`src/rtl/clock_set_ctrl_if.sv`:
```
// Front-panel bundle between the board buttons/switch and the clock counter.
//   btn_mode, btn_inc : raw push-buttons, asynchronous, active-high
//   run_sw            : user run switch
//   en, hrup, minup   : controls for the clock counter
//   mode              : 00 RUN, 01 SET_HR, 10 SET_MIN
//   blink             : display flash flag for the field being set
// The controller uses the slave modport; the panel/board side uses master.
interface clock_set_ctrl_if;
  logic       btn_mode;
  logic       btn_inc;
  logic       run_sw;
  logic       en;
  logic       hrup;
  logic       minup;
  logic [1:0] mode;
  logic       blink;

  modport slave (
    input  btn_mode, btn_inc, run_sw,
    output en, hrup, minup, mode, blink
  );

  modport master (
    output btn_mode, btn_inc, run_sw,
    input  en, hrup, minup, mode, blink
  );
endinterface

```
`src/rtl/clock_set_ctrl.sv`:
```
// Front-panel controller for the digital clock. Conditions two raw buttons
// (2-FF sync + debounce), runs the RUN / SET_HR / SET_MIN mode FSM, emits
// single-cycle hrup/minup pulses with auto-repeat, gates the clock enable and
// drives a blink flag for the field being set.
// Ports:
//   clk    : system clock
//   rst_n  : asynchronous active-low reset
//   pnl_if : front-panel bundle (buttons and run switch in; en, hrup, minup,
//            mode, blink out), all outputs registered
//
// state      | meaning
// ST_RUN     | clock runs when run_sw=1, inc presses ignored
// ST_SET_HR  | clock frozen, inc pulses hrup, idle timeout armed
// ST_SET_MIN | clock frozen, inc pulses minup, idle timeout armed
module clock_set_ctrl #(
  parameter int unsigned DEBOUNCE_CYC     = 1_000_000,
  parameter int unsigned REPEAT_DELAY_CYC = 50_000_000,
  parameter int unsigned REPEAT_RATE_CYC  = 10_000_000,
  parameter int unsigned TIMEOUT_CYC      = 1_500_000_000,
  parameter int unsigned BLINK_CYC        = 25_000_000
) (
  input logic             clk,
  input logic             rst_n,
  clock_set_ctrl_if.slave pnl_if
);

  localparam int unsigned DB_W   = (DEBOUNCE_CYC > 1) ? $clog2(DEBOUNCE_CYC) : 1;
  localparam int unsigned RP_MAX = (REPEAT_DELAY_CYC > REPEAT_RATE_CYC) ?
                                   REPEAT_DELAY_CYC : REPEAT_RATE_CYC;
  localparam int unsigned RP_W   = (RP_MAX > 1) ? $clog2(RP_MAX) : 1;
  localparam int unsigned TO_W   = (TIMEOUT_CYC > 1) ? $clog2(TIMEOUT_CYC) : 1;
  localparam int unsigned BL_W   = (BLINK_CYC > 1) ? $clog2(BLINK_CYC) : 1;

  localparam logic [DB_W-1:0] DB_TC      = DB_W'(DEBOUNCE_CYC - 1);
  localparam logic [RP_W-1:0] RP_DLY_TC  = RP_W'(REPEAT_DELAY_CYC - 1);
  localparam logic [RP_W-1:0] RP_RATE_TC = RP_W'(REPEAT_RATE_CYC - 1);
  localparam logic [TO_W-1:0] TO_TC      = TO_W'(TIMEOUT_CYC - 1);
  localparam logic [BL_W-1:0] BL_TC      = BL_W'(BLINK_CYC - 1);

  typedef enum logic [1:0] {
    ST_RUN     = 2'b00,
    ST_SET_HR  = 2'b01,
    ST_SET_MIN = 2'b10
  } state_t;

  // Button index 0 = mode, 1 = inc.
  logic [1:0]           btn_raw;
  logic [1:0]           sync1_q, sync2_q;
  logic [1:0]           db_q, db_d;
  logic [1:0][DB_W-1:0] db_cnt_q, db_cnt_d;
  logic [1:0]           arm_q, arm_d;
  logic [1:0]           vld_q;
  logic [1:0]           press;

  state_t          state_q, state_d;
  logic            state_chg;
  logic [TO_W-1:0] idle_q, idle_d;

  logic            rep_act_q, rep_act_d;
  logic            rep_rate_q, rep_rate_d;
  logic [RP_W-1:0] rep_cnt_q, rep_cnt_d;
  logic            rep_hit;

  logic [BL_W-1:0] blink_cnt_q, blink_cnt_d;
  logic            blink_q, blink_d;

  logic en_q, en_d;
  logic hrup_q, hrup_d;
  logic minup_q, minup_d;

  logic mode_press, inc_press, in_set, inc_take, rep_fire, pulse;

  assign btn_raw = {pnl_if.btn_inc, pnl_if.btn_mode};

  // Debounce. A button only produces a press once it has been seen released
  // after reset (arm), so a button held through reset never counts as a press
  // even though its debounced level still rises from 0. vld_q marks when the
  // synchroniser output reflects post-reset samples.
  always_comb begin
    db_d     = db_q;
    db_cnt_d = db_cnt_q;
    arm_d    = arm_q;
    press    = '0;
    for (int i = 0; i < 2; i++) begin
      if (sync2_q[i] != db_q[i]) begin
        if (db_cnt_q[i] == DB_TC) begin
          db_d[i]     = sync2_q[i];
          db_cnt_d[i] = '0;
          press[i]    = sync2_q[i] & arm_q[i];
        end else begin
          db_cnt_d[i] = db_cnt_q[i] + DB_W'(1);
        end
      end else begin
        db_cnt_d[i] = '0;
      end
      if (vld_q[1] && !sync2_q[i]) begin
        arm_d[i] = 1'b1;
      end
    end
  end

  assign mode_press = press[0];
  assign inc_press  = press[1];
  assign in_set     = (state_q != ST_RUN);

  // Mode FSM: a mode press has priority over the idle timeout.
  always_comb begin
    state_d = state_q;
    if (mode_press) begin
      unique case (state_q)
        ST_RUN:     state_d = ST_SET_HR;
        ST_SET_HR:  state_d = ST_SET_MIN;
        ST_SET_MIN: state_d = ST_RUN;
        default:    state_d = ST_RUN;
      endcase
    end else if (in_set && (idle_q == TO_TC)) begin
      state_d = ST_RUN;
    end
  end

  assign state_chg = (state_d != state_q);

  always_comb begin
    idle_d = idle_q + TO_W'(1);
    if (!in_set || state_chg || mode_press || inc_press) begin
      idle_d = '0;
    end
  end

  // Pulses are suppressed on the cycle the state changes, so a pulse never
  // lands in RUN and a mode+inc coincidence drops the inc.
  assign inc_take = inc_press & in_set & ~state_chg;
  assign rep_hit  = rep_rate_q ? (rep_cnt_q == RP_RATE_TC) : (rep_cnt_q == RP_DLY_TC);
  assign rep_fire = rep_act_q & db_q[1] & rep_hit & in_set & ~state_chg;
  assign pulse    = inc_take | rep_fire;

  // The press strobe coincides with db_q still low, so the press is handled
  // before the release check.
  always_comb begin
    rep_act_d  = rep_act_q;
    rep_rate_d = rep_rate_q;
    rep_cnt_d  = rep_cnt_q;
    if (state_chg) begin
      rep_act_d  = 1'b0;
      rep_rate_d = 1'b0;
      rep_cnt_d  = '0;
    end else if (inc_take) begin
      rep_act_d  = 1'b1;
      rep_rate_d = 1'b0;
      rep_cnt_d  = '0;
    end else if (!db_q[1]) begin
      rep_act_d  = 1'b0;
      rep_rate_d = 1'b0;
      rep_cnt_d  = '0;
    end else if (rep_act_q) begin
      if (rep_hit) begin
        rep_rate_d = 1'b1;
        rep_cnt_d  = '0;
      end else begin
        rep_cnt_d  = rep_cnt_q + RP_W'(1);
      end
    end
  end

  always_comb begin
    blink_cnt_d = blink_cnt_q;
    blink_d     = blink_q;
    if (state_chg) begin
      blink_cnt_d = '0;
      blink_d     = (state_d != ST_RUN);
    end else if (!in_set) begin
      blink_cnt_d = '0;
      blink_d     = 1'b0;
    end else if (blink_cnt_q == BL_TC) begin
      blink_cnt_d = '0;
      blink_d     = ~blink_q;
    end else begin
      blink_cnt_d = blink_cnt_q + BL_W'(1);
    end
  end

  always_comb begin
    en_d    = pnl_if.run_sw & (state_q == ST_RUN);
    hrup_d  = pulse & (state_q == ST_SET_HR);
    minup_d = pulse & (state_q == ST_SET_MIN);
  end

  always_ff @(posedge clk or negedge rst_n) begin
    if (!rst_n) begin
      sync1_q     <= '0;
      sync2_q     <= '0;
      vld_q       <= '0;
      db_q        <= '0;
      db_cnt_q    <= '0;
      arm_q       <= '0;
      state_q     <= ST_RUN;
      idle_q      <= '0;
      rep_act_q   <= 1'b0;
      rep_rate_q  <= 1'b0;
      rep_cnt_q   <= '0;
      blink_cnt_q <= '0;
      blink_q     <= 1'b0;
      en_q        <= 1'b0;
      hrup_q      <= 1'b0;
      minup_q     <= 1'b0;
    end else begin
      sync1_q     <= btn_raw;
      sync2_q     <= sync1_q;
      vld_q       <= {vld_q[0], 1'b1};
      db_q        <= db_d;
      db_cnt_q    <= db_cnt_d;
      arm_q       <= arm_d;
      state_q     <= state_d;
      idle_q      <= idle_d;
      rep_act_q   <= rep_act_d;
      rep_rate_q  <= rep_rate_d;
      rep_cnt_q   <= rep_cnt_d;
      blink_cnt_q <= blink_cnt_d;
      blink_q     <= blink_d;
      en_q        <= en_d;
      hrup_q      <= hrup_d;
      minup_q     <= minup_d;
    end
  end

  assign pnl_if.en    = en_q;
  assign pnl_if.hrup  = hrup_q;
  assign pnl_if.minup = minup_q;
  assign pnl_if.mode  = state_q;
  assign pnl_if.blink = blink_q;

endmodule

```
`src/flat_wrapper.sv`:
```
// flat-port wrapper written by rule: the top's interface ports become plain ports
module clock_set_ctrl_flat 
#(
  parameter int unsigned DEBOUNCE_CYC     = 1_000_000,
  parameter int unsigned REPEAT_DELAY_CYC = 50_000_000,
  parameter int unsigned REPEAT_RATE_CYC  = 10_000_000,
  parameter int unsigned TIMEOUT_CYC      = 1_500_000_000,
  parameter int unsigned BLINK_CYC        = 25_000_000
)
  (clk, rst_n, pnl_if_btn_mode, pnl_if_btn_inc, pnl_if_run_sw, pnl_if_en, pnl_if_hrup, pnl_if_minup, pnl_if_mode, pnl_if_blink);
  clock_set_ctrl_if pnl_if_i ();
  input logic clk;
  input logic rst_n;
  input wire logic [$bits(pnl_if_i.btn_mode)-1:0] pnl_if_btn_mode;
  input wire logic [$bits(pnl_if_i.btn_inc)-1:0] pnl_if_btn_inc;
  input wire logic [$bits(pnl_if_i.run_sw)-1:0] pnl_if_run_sw;
  output wire logic [$bits(pnl_if_i.en)-1:0] pnl_if_en;
  output wire logic [$bits(pnl_if_i.hrup)-1:0] pnl_if_hrup;
  output wire logic [$bits(pnl_if_i.minup)-1:0] pnl_if_minup;
  output wire logic [$bits(pnl_if_i.mode)-1:0] pnl_if_mode;
  output wire logic [$bits(pnl_if_i.blink)-1:0] pnl_if_blink;
  assign pnl_if_i.btn_mode = pnl_if_btn_mode;
  assign pnl_if_i.btn_inc = pnl_if_btn_inc;
  assign pnl_if_i.run_sw = pnl_if_run_sw;
  assign pnl_if_en = pnl_if_i.en;
  assign pnl_if_hrup = pnl_if_i.hrup;
  assign pnl_if_minup = pnl_if_i.minup;
  assign pnl_if_mode = pnl_if_i.mode;
  assign pnl_if_blink = pnl_if_i.blink;
  clock_set_ctrl #(.DEBOUNCE_CYC(DEBOUNCE_CYC), .REPEAT_DELAY_CYC(REPEAT_DELAY_CYC), .REPEAT_RATE_CYC(REPEAT_RATE_CYC), .TIMEOUT_CYC(TIMEOUT_CYC), .BLINK_CYC(BLINK_CYC)) u_core (.clk(clk), .rst_n(rst_n), .pnl_if(pnl_if_i));
endmodule
```
`config.mk`:
```
export PLATFORM = ihp-sg13g2
export DESIGN_NAME = clock_set_ctrl_flat
export DESIGN_NICKNAME = d
export VERILOG_FILES = /design/src/rtl/clock_set_ctrl_if.sv /design/src/rtl/clock_set_ctrl.sv /design/src/flat_wrapper.sv
export SDC_FILE = /design/constraint.sdc
export NUM_CORES = 1
export LEC_CHECK = 0
export BUFFER_PORTS_ARGS = -buffer_cell sg13g2_buf_2
export CAP_MARGIN = 20
export CORE_MARGIN = 24
export CORE_UTILIZATION = 55
export DETAILED_ROUTE_END_ITERATION = 16
export PLACE_DENSITY = 0.72
export SLEW_MARGIN = 20
export SYNTH_ARGS = -nofsm -noshare
export SYNTH_HDL_FRONTEND = slang
export SYNTH_SLANG_ARGS = --single-unit
```
`constraint.sdc`:
```
create_clock -name clk -period 1.95 [get_ports clk]
set_input_delay 0.195 -clock clk [delete_from_list [all_inputs] [get_ports clk]]
set_output_delay 0.195 -clock clk [all_outputs]
set_load 0.01 [all_outputs]
```
==> impl_metrics.env, run 1 <==
export IMPL_grt_pass1_vias=5023
export IMPL_synth_seq_area_share_pct=54.6
export IMPL_crit_chain="and4_1, nand3_1, nor4_2, or3_1, nand2b_2, buf_1, nor2_2"
export IMPL_syn_inst=686
export IMPL_mappedNetlistNets=691
export IMPL_period_needed_ns=1.75
export IMPL_n_fill_cell=1053
export IMPL_cts_tree="built"
export IMPL_hold_viol=0
export IMPL_place_gp_congestion=0.464
export IMPL_fin_cells=769
export IMPL_cts_root_buf="buf_8"
export IMPL_fmax_ghz=0.571
export IMPL_mostFrequentLayoutCells="dfrbpq_1, nor2_1, xor2_1"
export IMPL_p_comb_share_pct=1.0
export IMPL_hold_path_class="in -> reg"
export IMPL_dpl_cell_area_mm2=0.0125
export IMPL_path_class="reg -> reg"
export IMPL_path_buf_inv=1
export IMPL_cp_end_kind="flip-flop"
export IMPL_fin_nets=764
export IMPL_cts_sinks=140
export IMPL_ir_drop_mv=7.81
export IMPL_seqPwrFrac_pct=52.4
export IMPL_coreArea_mm2=0.0222
export IMPL_rows=39
export IMPL_setup_violations_final=0
export IMPL_initial_core_util_pct=56.5
export IMPL_status="finished with violations"
export IMPL_final_core_util_pct=63.6
export IMPL_die_w_um=199
export IMPL_track_usage_pct=6.31
export IMPL_io_buffers=10
export IMPL_yosys_warnings=1
export IMPL_diodes=0
export IMPL_dp_hpwl_um=12500
export IMPL_nWellTaps=0
export IMPL_final_common_cell="dfrbpq_1"
export IMPL_cts_buffers=49
export IMPL_die_height_um=199
export IMPL_crit_family="simple AND/OR/NAND/NOR gates"
export IMPL_syn_area_per_cell_um2=18.3
export IMPL_drv_fanout=1
export IMPL_setup_tns_ns=0
export IMPL_pin_count=11
export IMPL_cap_viol_max_count=0
export IMPL_power_density_mw_per_mm2=528
export IMPL_p_int_mw=6.36
export IMPL_die_area_mm2=0.0397
export IMPL_crit_arrival_ns=2.00
export IMPL_post_place_ws_ns=0.235
export IMPL_clock_path_buffers=3
export IMPL_cp_start_kind="flip-flop"
export IMPL_antenna_found_initial=0
export IMPL_worstMarginPinSlew_ns=0.369
export IMPL_routed_wl_um=17800
export IMPL_postCtsHoldBufs=2
export IMPL_critical_path_max_stage_delay_ns=0.27
export IMPL_skew_ns=0.00911
export IMPL_cts_setup_buffers=0
export IMPL_layout_drive_gt1_share_pct=12.2
export IMPL_power_frac_clock_pct=46.7
export IMPL_crit_fanout=8
export IMPL_p_sw_share_pct=14.7
export IMPL_max_slew_margin_pct=85.3
export IMPL_post_route_cell_area_mm2=0.0141
export IMPL_wl_per_cell_um=23.1
export IMPL_syn_to_final_growth_pct=12.5
export IMPL_vias=4780
export IMPL_grt_pass1_wl_um=29800
export IMPL_grt_ovfl_total=0
export IMPL_ys_ff_latch=140
export IMPL_grt_max_degree=17
export IMPL_detail_route_iter0_violations=255
export IMPL_finalPower_mw=7.46
export IMPL_power_switching_mw=1.09
export IMPL_fin_ws_ns=0.198
export IMPL_vias_per_cell=6.22
export IMPL_clk_pin_slew_worst_paths_ns=0.02
export IMPL_min_period_over_period_pct=89.8
export IMPL_maxSlewViolCount=0
export IMPL_htree_levels=5
export IMPL_crit_required_ns=2.19
export IMPL_first_pass_iters=4
export IMPL_cts_resized=0
export IMPL_rsz0062_at_grt="no"
export IMPL_dp_cells=706
export IMPL_power_leakage_nw=596
export IMPL_final_antenna_net_count=0
export IMPL_violations="fanout limit"
export IMPL_crit_path_top_delay_cell="and4_1"
export IMPL_clock_latency_ns=0.37
export IMPL_yosys_cell_types_count=33
export IMPL_hold_ws_ns=0.0149
export IMPL_drc=0
export IMPL_syn_area_mm2=0.0126
cell type report:
class                   count  area, um2  share of cell area (%)
clock buffers              49       1500                    10.6
clock inverters            12       65.3                   0.462
inverters                  22        120                   0.847
multi-input cells         491       5150                    36.5
flip-flops and latches    140       6860                    48.5
tie cells                   1       7.26                  0.0513
repair buffers             54        428                    3.03
flip-flops by register name, indices dropped and copies added, names as in the netlist, 2 cells and up:
name                cells
u_core.blink_cnt_q     25
u_core.pnl_if.mode      2
u_core.sync2_q          2
u_core.rep_cnt_q       26
u_core.idle_q          31
u_core.arm_q            2
u_core.sync1_q          2
u_core.db_q             2
u_core.vld_q            2
u_core.db_cnt_q        40
kinds of logic after synthesis:
family                 Yosys count  synth area share, %
AND/OR/NAND/NOR                351                 25.9
flip-flops                     140                 54.6
XOR/XNOR                       112                 12.9
buffers and inverters           54                 4.35
AO/OA/AOI/OAI                   28                 2.15
other                            1               0.0578
synth_stat cells (all sizes together):
library cell  count  area, um2
or2               5       45.4
and4             17        247
or4               3       43.5
nor2            135       1090
tiehi             1       7.26
buf              32        426
o21ai            10       90.7
nand4            34        370
and3             14        178
nor3             12        116
a21oi            14        127
and2             10       90.7
dfrbpq          140       6860
nor4             12        152
nand2            54        392
nand3b            1       12.7
xnor2            46        668
inv              22        120
or3               6       76.2
nand2b            6       59.9
nor2b             8       72.6
a21o              3       38.1
a221oi            1       14.5
nand3            34        308
xor2             66        958
per-layer routing:
metal / global-route usage [%] / wire, um / up-vias / share of wire (%)
Metal1: - / - / 2544 / -
Metal2: 16.1 / 9960 / 2167 / 56
Metal3: 9.80 / 7540 / 69 / 42
Metal4: 0.0451 / 266 / 0 / 1.5
Metal5: 0 / 0 / - / 0
power by group through the flow:
stage                     sequential [mW]  clock (mW)  combinational, mW
after floorplan                      3.94           0             0.0178
after detailed placement             3.94           0             0.0713
after global placement               3.94           0             0.0691
after global routing                 3.91        3.65             0.0820
final                                3.91        3.48             0.0724
after CTS                            3.91        3.51             0.0745
path summary, 6_finish.rpt:
check / endpoint / slack (ns) / from / cells past startpoint
worst max-delay path: u_core.idle_q[29] / 0.20 / u_core.idle_q[0] / 7
worst min-delay path: u_core.pnl_if.en / 0.01 / pnl_if_run_sw / 2
worst max register to register: u_core.idle_q[29] / 0.20 / u_core.idle_q[0] / 7
worst min register to register: u_core.vld_q[1] / 0.19 / u_core.vld_q[0] / 0
max in group asynchronous: u_core.db_cnt_q[6] / 1.33 / rst_n / 3
min in group asynchronous: u_core.idle_q[0] / 0.27 / rst_n / 2
Note: power is estimated with default switching activity, not from simulation.
==> run 2, diff against run 1 <==
- clock period: 1.95 -> 2 ns (I/O delays scaled with it)
==> impl_metrics.env, run 2 (synthesis results as in run 1) <==
export IMPL_status="finished with violations"
export IMPL_violations="fanout limit"
export IMPL_die_w_um=199
export IMPL_post_place_ws_ns=0.276
export IMPL_htree_levels=5
export IMPL_largestRegisters="u_core.db_cnt_q x40, u_core.idle_q x31, u_core.rep_cnt_q x26"
export IMPL_final_common_cell="dfrbpq_1"
export IMPL_diodes=0
export IMPL_layout_drive_gt1_share_pct=12.3
export IMPL_final_core_util_pct=63.7
export IMPL_routed_wl_um=17900
export IMPL_nWellTaps=0
export IMPL_crit_fanout=8
export IMPL_crit_arrival_ns=1.96
export IMPL_top_register="u_core.db_cnt_q"
export IMPL_dp_cells=707
export IMPL_crit_required_ns=2.23
export IMPL_maxSlewViolCount=0
export IMPL_rows=39
export IMPL_fin_cells=770
export IMPL_clock_path_buffers=3
export IMPL_power_density_mw_per_mm2=515
export IMPL_grt_pass1_wl_um=29800
export IMPL_dp_hpwl_um=12400
export IMPL_fmax_ghz=0.581
export IMPL_initial_core_util_pct=56.5
export IMPL_clk_pin_slew_worst_paths_ns=0.02
export IMPL_first_pass_iters=4
export IMPL_drv_fanout=1
export IMPL_setup_violations_final=0
export IMPL_cts_tree="built"
export IMPL_pin_count=11
export IMPL_die_height_um=199
export IMPL_die_area_mm2=0.0397
export IMPL_drc=0
export IMPL_wl_per_cell_um=23.2
export IMPL_grt_pass1_vias=5015
export IMPL_coreArea_mm2=0.0222
export IMPL_hold_path_class="in -> reg"
export IMPL_cts_buffers=49
export IMPL_path_class="reg -> reg"
export IMPL_largest_reg_flops=40
export IMPL_hold_ws_ns=0.0212
export IMPL_skew_ns=0.00739
export IMPL_setup_tns_ns=0
export IMPL_antenna_found_initial=0
export IMPL_period_needed_ns=1.72
export IMPL_vias=4901
export IMPL_hold_viol=0
export IMPL_cp_start_kind="flip-flop"
export IMPL_grt_max_degree=17
export IMPL_mostFrequentLayoutCells="dfrbpq_1, nor2_1, xor2_1"
export IMPL_track_usage_pct=6.34
export IMPL_worstMarginPinSlew_ns=0.387
export IMPL_io_buffers=10
export IMPL_grt_ovfl_total=0
export IMPL_ir_drop_mv=4.01
export IMPL_clock_latency_ns=0.37
export IMPL_fin_ws_ns=0.279
export IMPL_cts_root_buf="buf_8"
export IMPL_fin_nets=765
export IMPL_place_gp_congestion=0.464
export IMPL_cap_viol_max_count=0
export IMPL_vias_per_cell=6.36
export IMPL_final_antenna_net_count=0
export IMPL_syn_to_final_growth_pct=12.6
export IMPL_cts_sinks=140
export IMPL_cp_end_kind="flip-flop"
export IMPL_max_slew_margin_pct=84.6
export IMPL_detail_route_iter0_violations=219
export IMPL_min_period_over_period_pct=86.1
export IMPL_rsz0062_at_grt="no"
export IMPL_power_leakage_nw=591
==> run 2: cell types whose count changed in the layout (fill, tap and decap cells not counted), sizes merged <==
cell	change
buf	+1
==> run 2: per-layer routing <==
layer,routed length [um],GRT usage (%)
Metal5,7,0
Metal2,9920,16.5
Metal3,7570,9.62
Metal4,359,0
==> run 2: per-stage QoR <==
stage / cell area [um2] / power (mW)
final: 14100 / 7.28
after global routing: 14100 / 7.45
after CTS: 14100 / 7.31
after detailed placement: 12500 / 3.91
after global placement: 12500 / 3.90
after floorplan: 12600 / 3.86
==> run 2: critical path, cell delays in order, from the launching register on <==
cell	delay, ns
dfrbpq_1	0.20
nor4_1	0.22
nand4_1	0.20
nor4_2	0.22
buf_1	0.18
or3_1	0.19
nand2b_1	0.11
buf_1	0.18
a221oi_1	0.07
==> run 2: power breakdown <==
part | switching (mW) | internal (mW)
clock network | 1.01 | 2.39
logic | 0.0510 | 0.0189
registers | 0.00951 | 3.80
==> run 2: final cells by class <==
| cell class | instances | area, um2 |
|---|---|---|
| fill | 1071 | 8070 |
| sequential | 140 | 6860 |
| multi-input combinational | 491 | 5150 |
| clock buffer | 49 | 1500 |
| timing repair buffer | 55 | 437 |
| inverter | 22 | 120 |
| clock inverter | 12 | 65.3 |
| tie | 1 | 7.26 |
==> run 2: path summary, 6_finish.rpt <==
| check | endpoint | cells after the start | start | slack, ns |
|---|---|---|---|---|
| min reg2reg | u_core.sync2_q[0] | 0 | u_core.sync1_q[0] | 0.19 |
| min in group asynchronous | u_core.idle_q[12] | 2 | rst_n | 0.21 |
| max | u_core.rep_cnt_q[20] | 8 | u_core.db_cnt_q[8] | 0.28 |
| max reg2reg | u_core.rep_cnt_q[20] | 8 | u_core.db_cnt_q[8] | 0.28 |
| min | u_core.pnl_if.en | 2 | pnl_if_run_sw | 0.02 |
| max in group asynchronous | u_core.db_cnt_q[12] | 4 | rst_n | 1.27 |
==> run 2: timing repair <==
action | 4_1_cts | 5_1_grt
setup endpoints to repair | 0 | 0
setup buffers | 0 | 0
hold endpoints to repair | 2 | 0
hold buffers | 2 | 0
resized for setup | 0 | 0
==> run 3, diff against run 2 <==
- CORE_ASPECT_RATIO: not set -> 2
==> impl_metrics.env, run 3 (synthesis results as in run 1) <==
export IMPL_largest_reg_flops=40
export IMPL_period_needed_ns=1.78
export IMPL_path_class="reg -> reg"
export IMPL_ir_drop_mv=6.29
export IMPL_final_antenna_net_count=0
export IMPL_cts_root_buf="buf_8"
export IMPL_n_fill_cell=1067
export IMPL_fin_nets=768
export IMPL_first_pass_iters=5
export IMPL_top_register="u_core.db_cnt_q"
export IMPL_routed_wl_um=18400
export IMPL_detail_route_iter0_violations=370
export IMPL_htree_levels=5
export IMPL_cts_tree="built"
export IMPL_min_period_over_period_pct=89.0
export IMPL_coreArea_mm2=0.0222
export IMPL_rrSetupSlack_ns=0.22
export IMPL_setup_violations_final=0
export IMPL_vias_per_cell=6.41
export IMPL_hold_depth=0
export IMPL_dp_hpwl_um=13100
export IMPL_crit_required_ns=2.24
export IMPL_cts_buffers=49
export IMPL_mostFrequentLayoutCells="dfrbpq_1, nor2_1, xor2_1"
export IMPL_cp_end_kind="flip-flop"
export IMPL_initial_core_util_pct=56.7
export IMPL_die_height_um=262
export IMPL_nWellTaps=0
export IMPL_diodes=0
export IMPL_largestRegisters="u_core.db_cnt_q x40, u_core.idle_q x31, u_core.rep_cnt_q x26"
export IMPL_cp_start_kind="flip-flop"
export IMPL_cts_setup_buffers=0
export IMPL_crit_fanout=8
export IMPL_drv_fanout=1
export IMPL_skew_ns=0.00922
export IMPL_clk_pin_slew_worst_paths_ns=0.02
export IMPL_io_buffers=10
export IMPL_wl_per_cell_um=23.8
export IMPL_rsz0062_at_grt="no"
export IMPL_hold_path_class="reg -> reg"
export IMPL_hold_viol=0
export IMPL_multi_input_area_mm2=0.00515
export IMPL_ff_latch_area_mm2=0.00686
export IMPL_track_usage_pct=6.50
export IMPL_drc=0
export IMPL_final_common_cell="dfrbpq_1"
export IMPL_fmax_ghz=0.562
export IMPL_rr_endpoint="u_core.idle_q[19]"
export IMPL_antenna_found_initial=0
export IMPL_syn_to_final_growth_pct=13.0
export IMPL_rr_startpoint="u_core.db_cnt_q[0]"
export IMPL_grt_max_degree=17
export IMPL_status="finished with violations"
export IMPL_crit_arrival_ns=2.02
export IMPL_power_leakage_nw=584
export IMPL_vias=4952
export IMPL_rr_worst_depth=7
export IMPL_layout_drive_gt1_share_pct=12.8
export IMPL_grt_ovfl_total=0
export IMPL_die_w_um=155
export IMPL_fin_cells=773
export IMPL_grt_pass1_vias=4986
export IMPL_clock_latency_ns=0.37
export IMPL_rows=55
export IMPL_final_core_util_pct=64.1
export IMPL_cap_viol_max_count=0
export IMPL_dp_cells=709
export IMPL_cts_sinks=140
export IMPL_worstMarginPinSlew_ns=0.422
export IMPL_maxSlewViolCount=0
export IMPL_pin_count=11
export IMPL_max_slew_margin_pct=83.2
export IMPL_place_gp_congestion=0.486
export IMPL_power_density_mw_per_mm2=512
export IMPL_min_to="u_core.vld_q[1]"
export IMPL_hold_start="u_core.vld_q[0]"
export IMPL_grt_pass1_wl_um=31100
export IMPL_violations="fanout limit"
export IMPL_setup_tns_ns=0
export IMPL_clock_path_buffers=3
export IMPL_die_area_mm2=0.0405
-- run 3: cell count changes in the layout (fill, tap and decap cells not counted), sizes merged --
| cell | change |
|---|---|
| dlygate4sd3 | +1 |
| buf | +2 |
-- run 3: routing by layer --
layer / wire length [um] / track usage (%) / vias to the layer above
Metal1: - / - / 2576
Metal2: 11200 / 18.4 / 2256
Metal3: 6410 / 8.34 / 120
Metal4: 769 / 0.410 / 0
Metal5: 0 / 0 / -
-- run 3: how the worst max path moves through the flow --
stage | start | to | slack (ns) | cells past startpoint
final | u_core.db_cnt_q[0] | u_core.idle_q[19] | 0.22 | 7
after global placement | u_core.db_cnt_q[1] | u_core.idle_q[13] | 0.29 | 8
after floorplan | u_core.db_cnt_q[1] | u_core.idle_q[13] | 0.51 | 10
after global routing | u_core.db_cnt_q[1] | u_core.idle_q[20] | 0.04 | 7
after detailed placement | u_core.db_cnt_q[0] | u_core.idle_q[2] | 0.21 | 7
after CTS | u_core.db_cnt_q[1] | u_core.idle_q[19] | 0.20 | 7
-- run 3: area by class of cell --
class | instances | share of cell area, %
clock buffer | 49 | 10.6
clock inverter | 12 | 0.460
inverter | 22 | 0.843
multi-input combinational | 491 | 36.3
sequential | 140 | 48.3
tie | 1 | 0.0511
timing repair buffer | 58 | 3.49
-- run 3: through the flow --
step	total power, mW	hold slack [ns]	cell area, um2	setup slack, ns
global placement	3.91	0.184	12600	0.295
detailed placement	3.91	0.184	12600	0.212
finish	7.27	0.191	14200	0.219
CTS	7.30	0.191	14200	0.197
floorplan	3.86	0.184	12600	0.506
global route	7.45	0.192	14200	0.0388
-- run 3: what timing repair did --
action | CTS | global route
hold buffers | 3 | 0
resized for setup | 0 | 0
hold endpoints to repair | 3 | 0
-- run 3: report_power, final --
part | total [mW] | switching (mW) | internal [mW]
sequential | 3.81 | 0.00910 | 3.80
combinational | 0.0742 | 0.0524 | 0.0218
clock | 3.39 | 1.00 | 2.38
-- run 3: worst max-delay path, cell delays in order (launching register included) --
cell and delay, ns:
dfrbpq_1 0.22, and4_1 0.20, nand3_1 0.18, nor4_2 0.37, or3_1 0.21, nand2b_2 0.16
buf_1 0.23, nor2_2 0.07
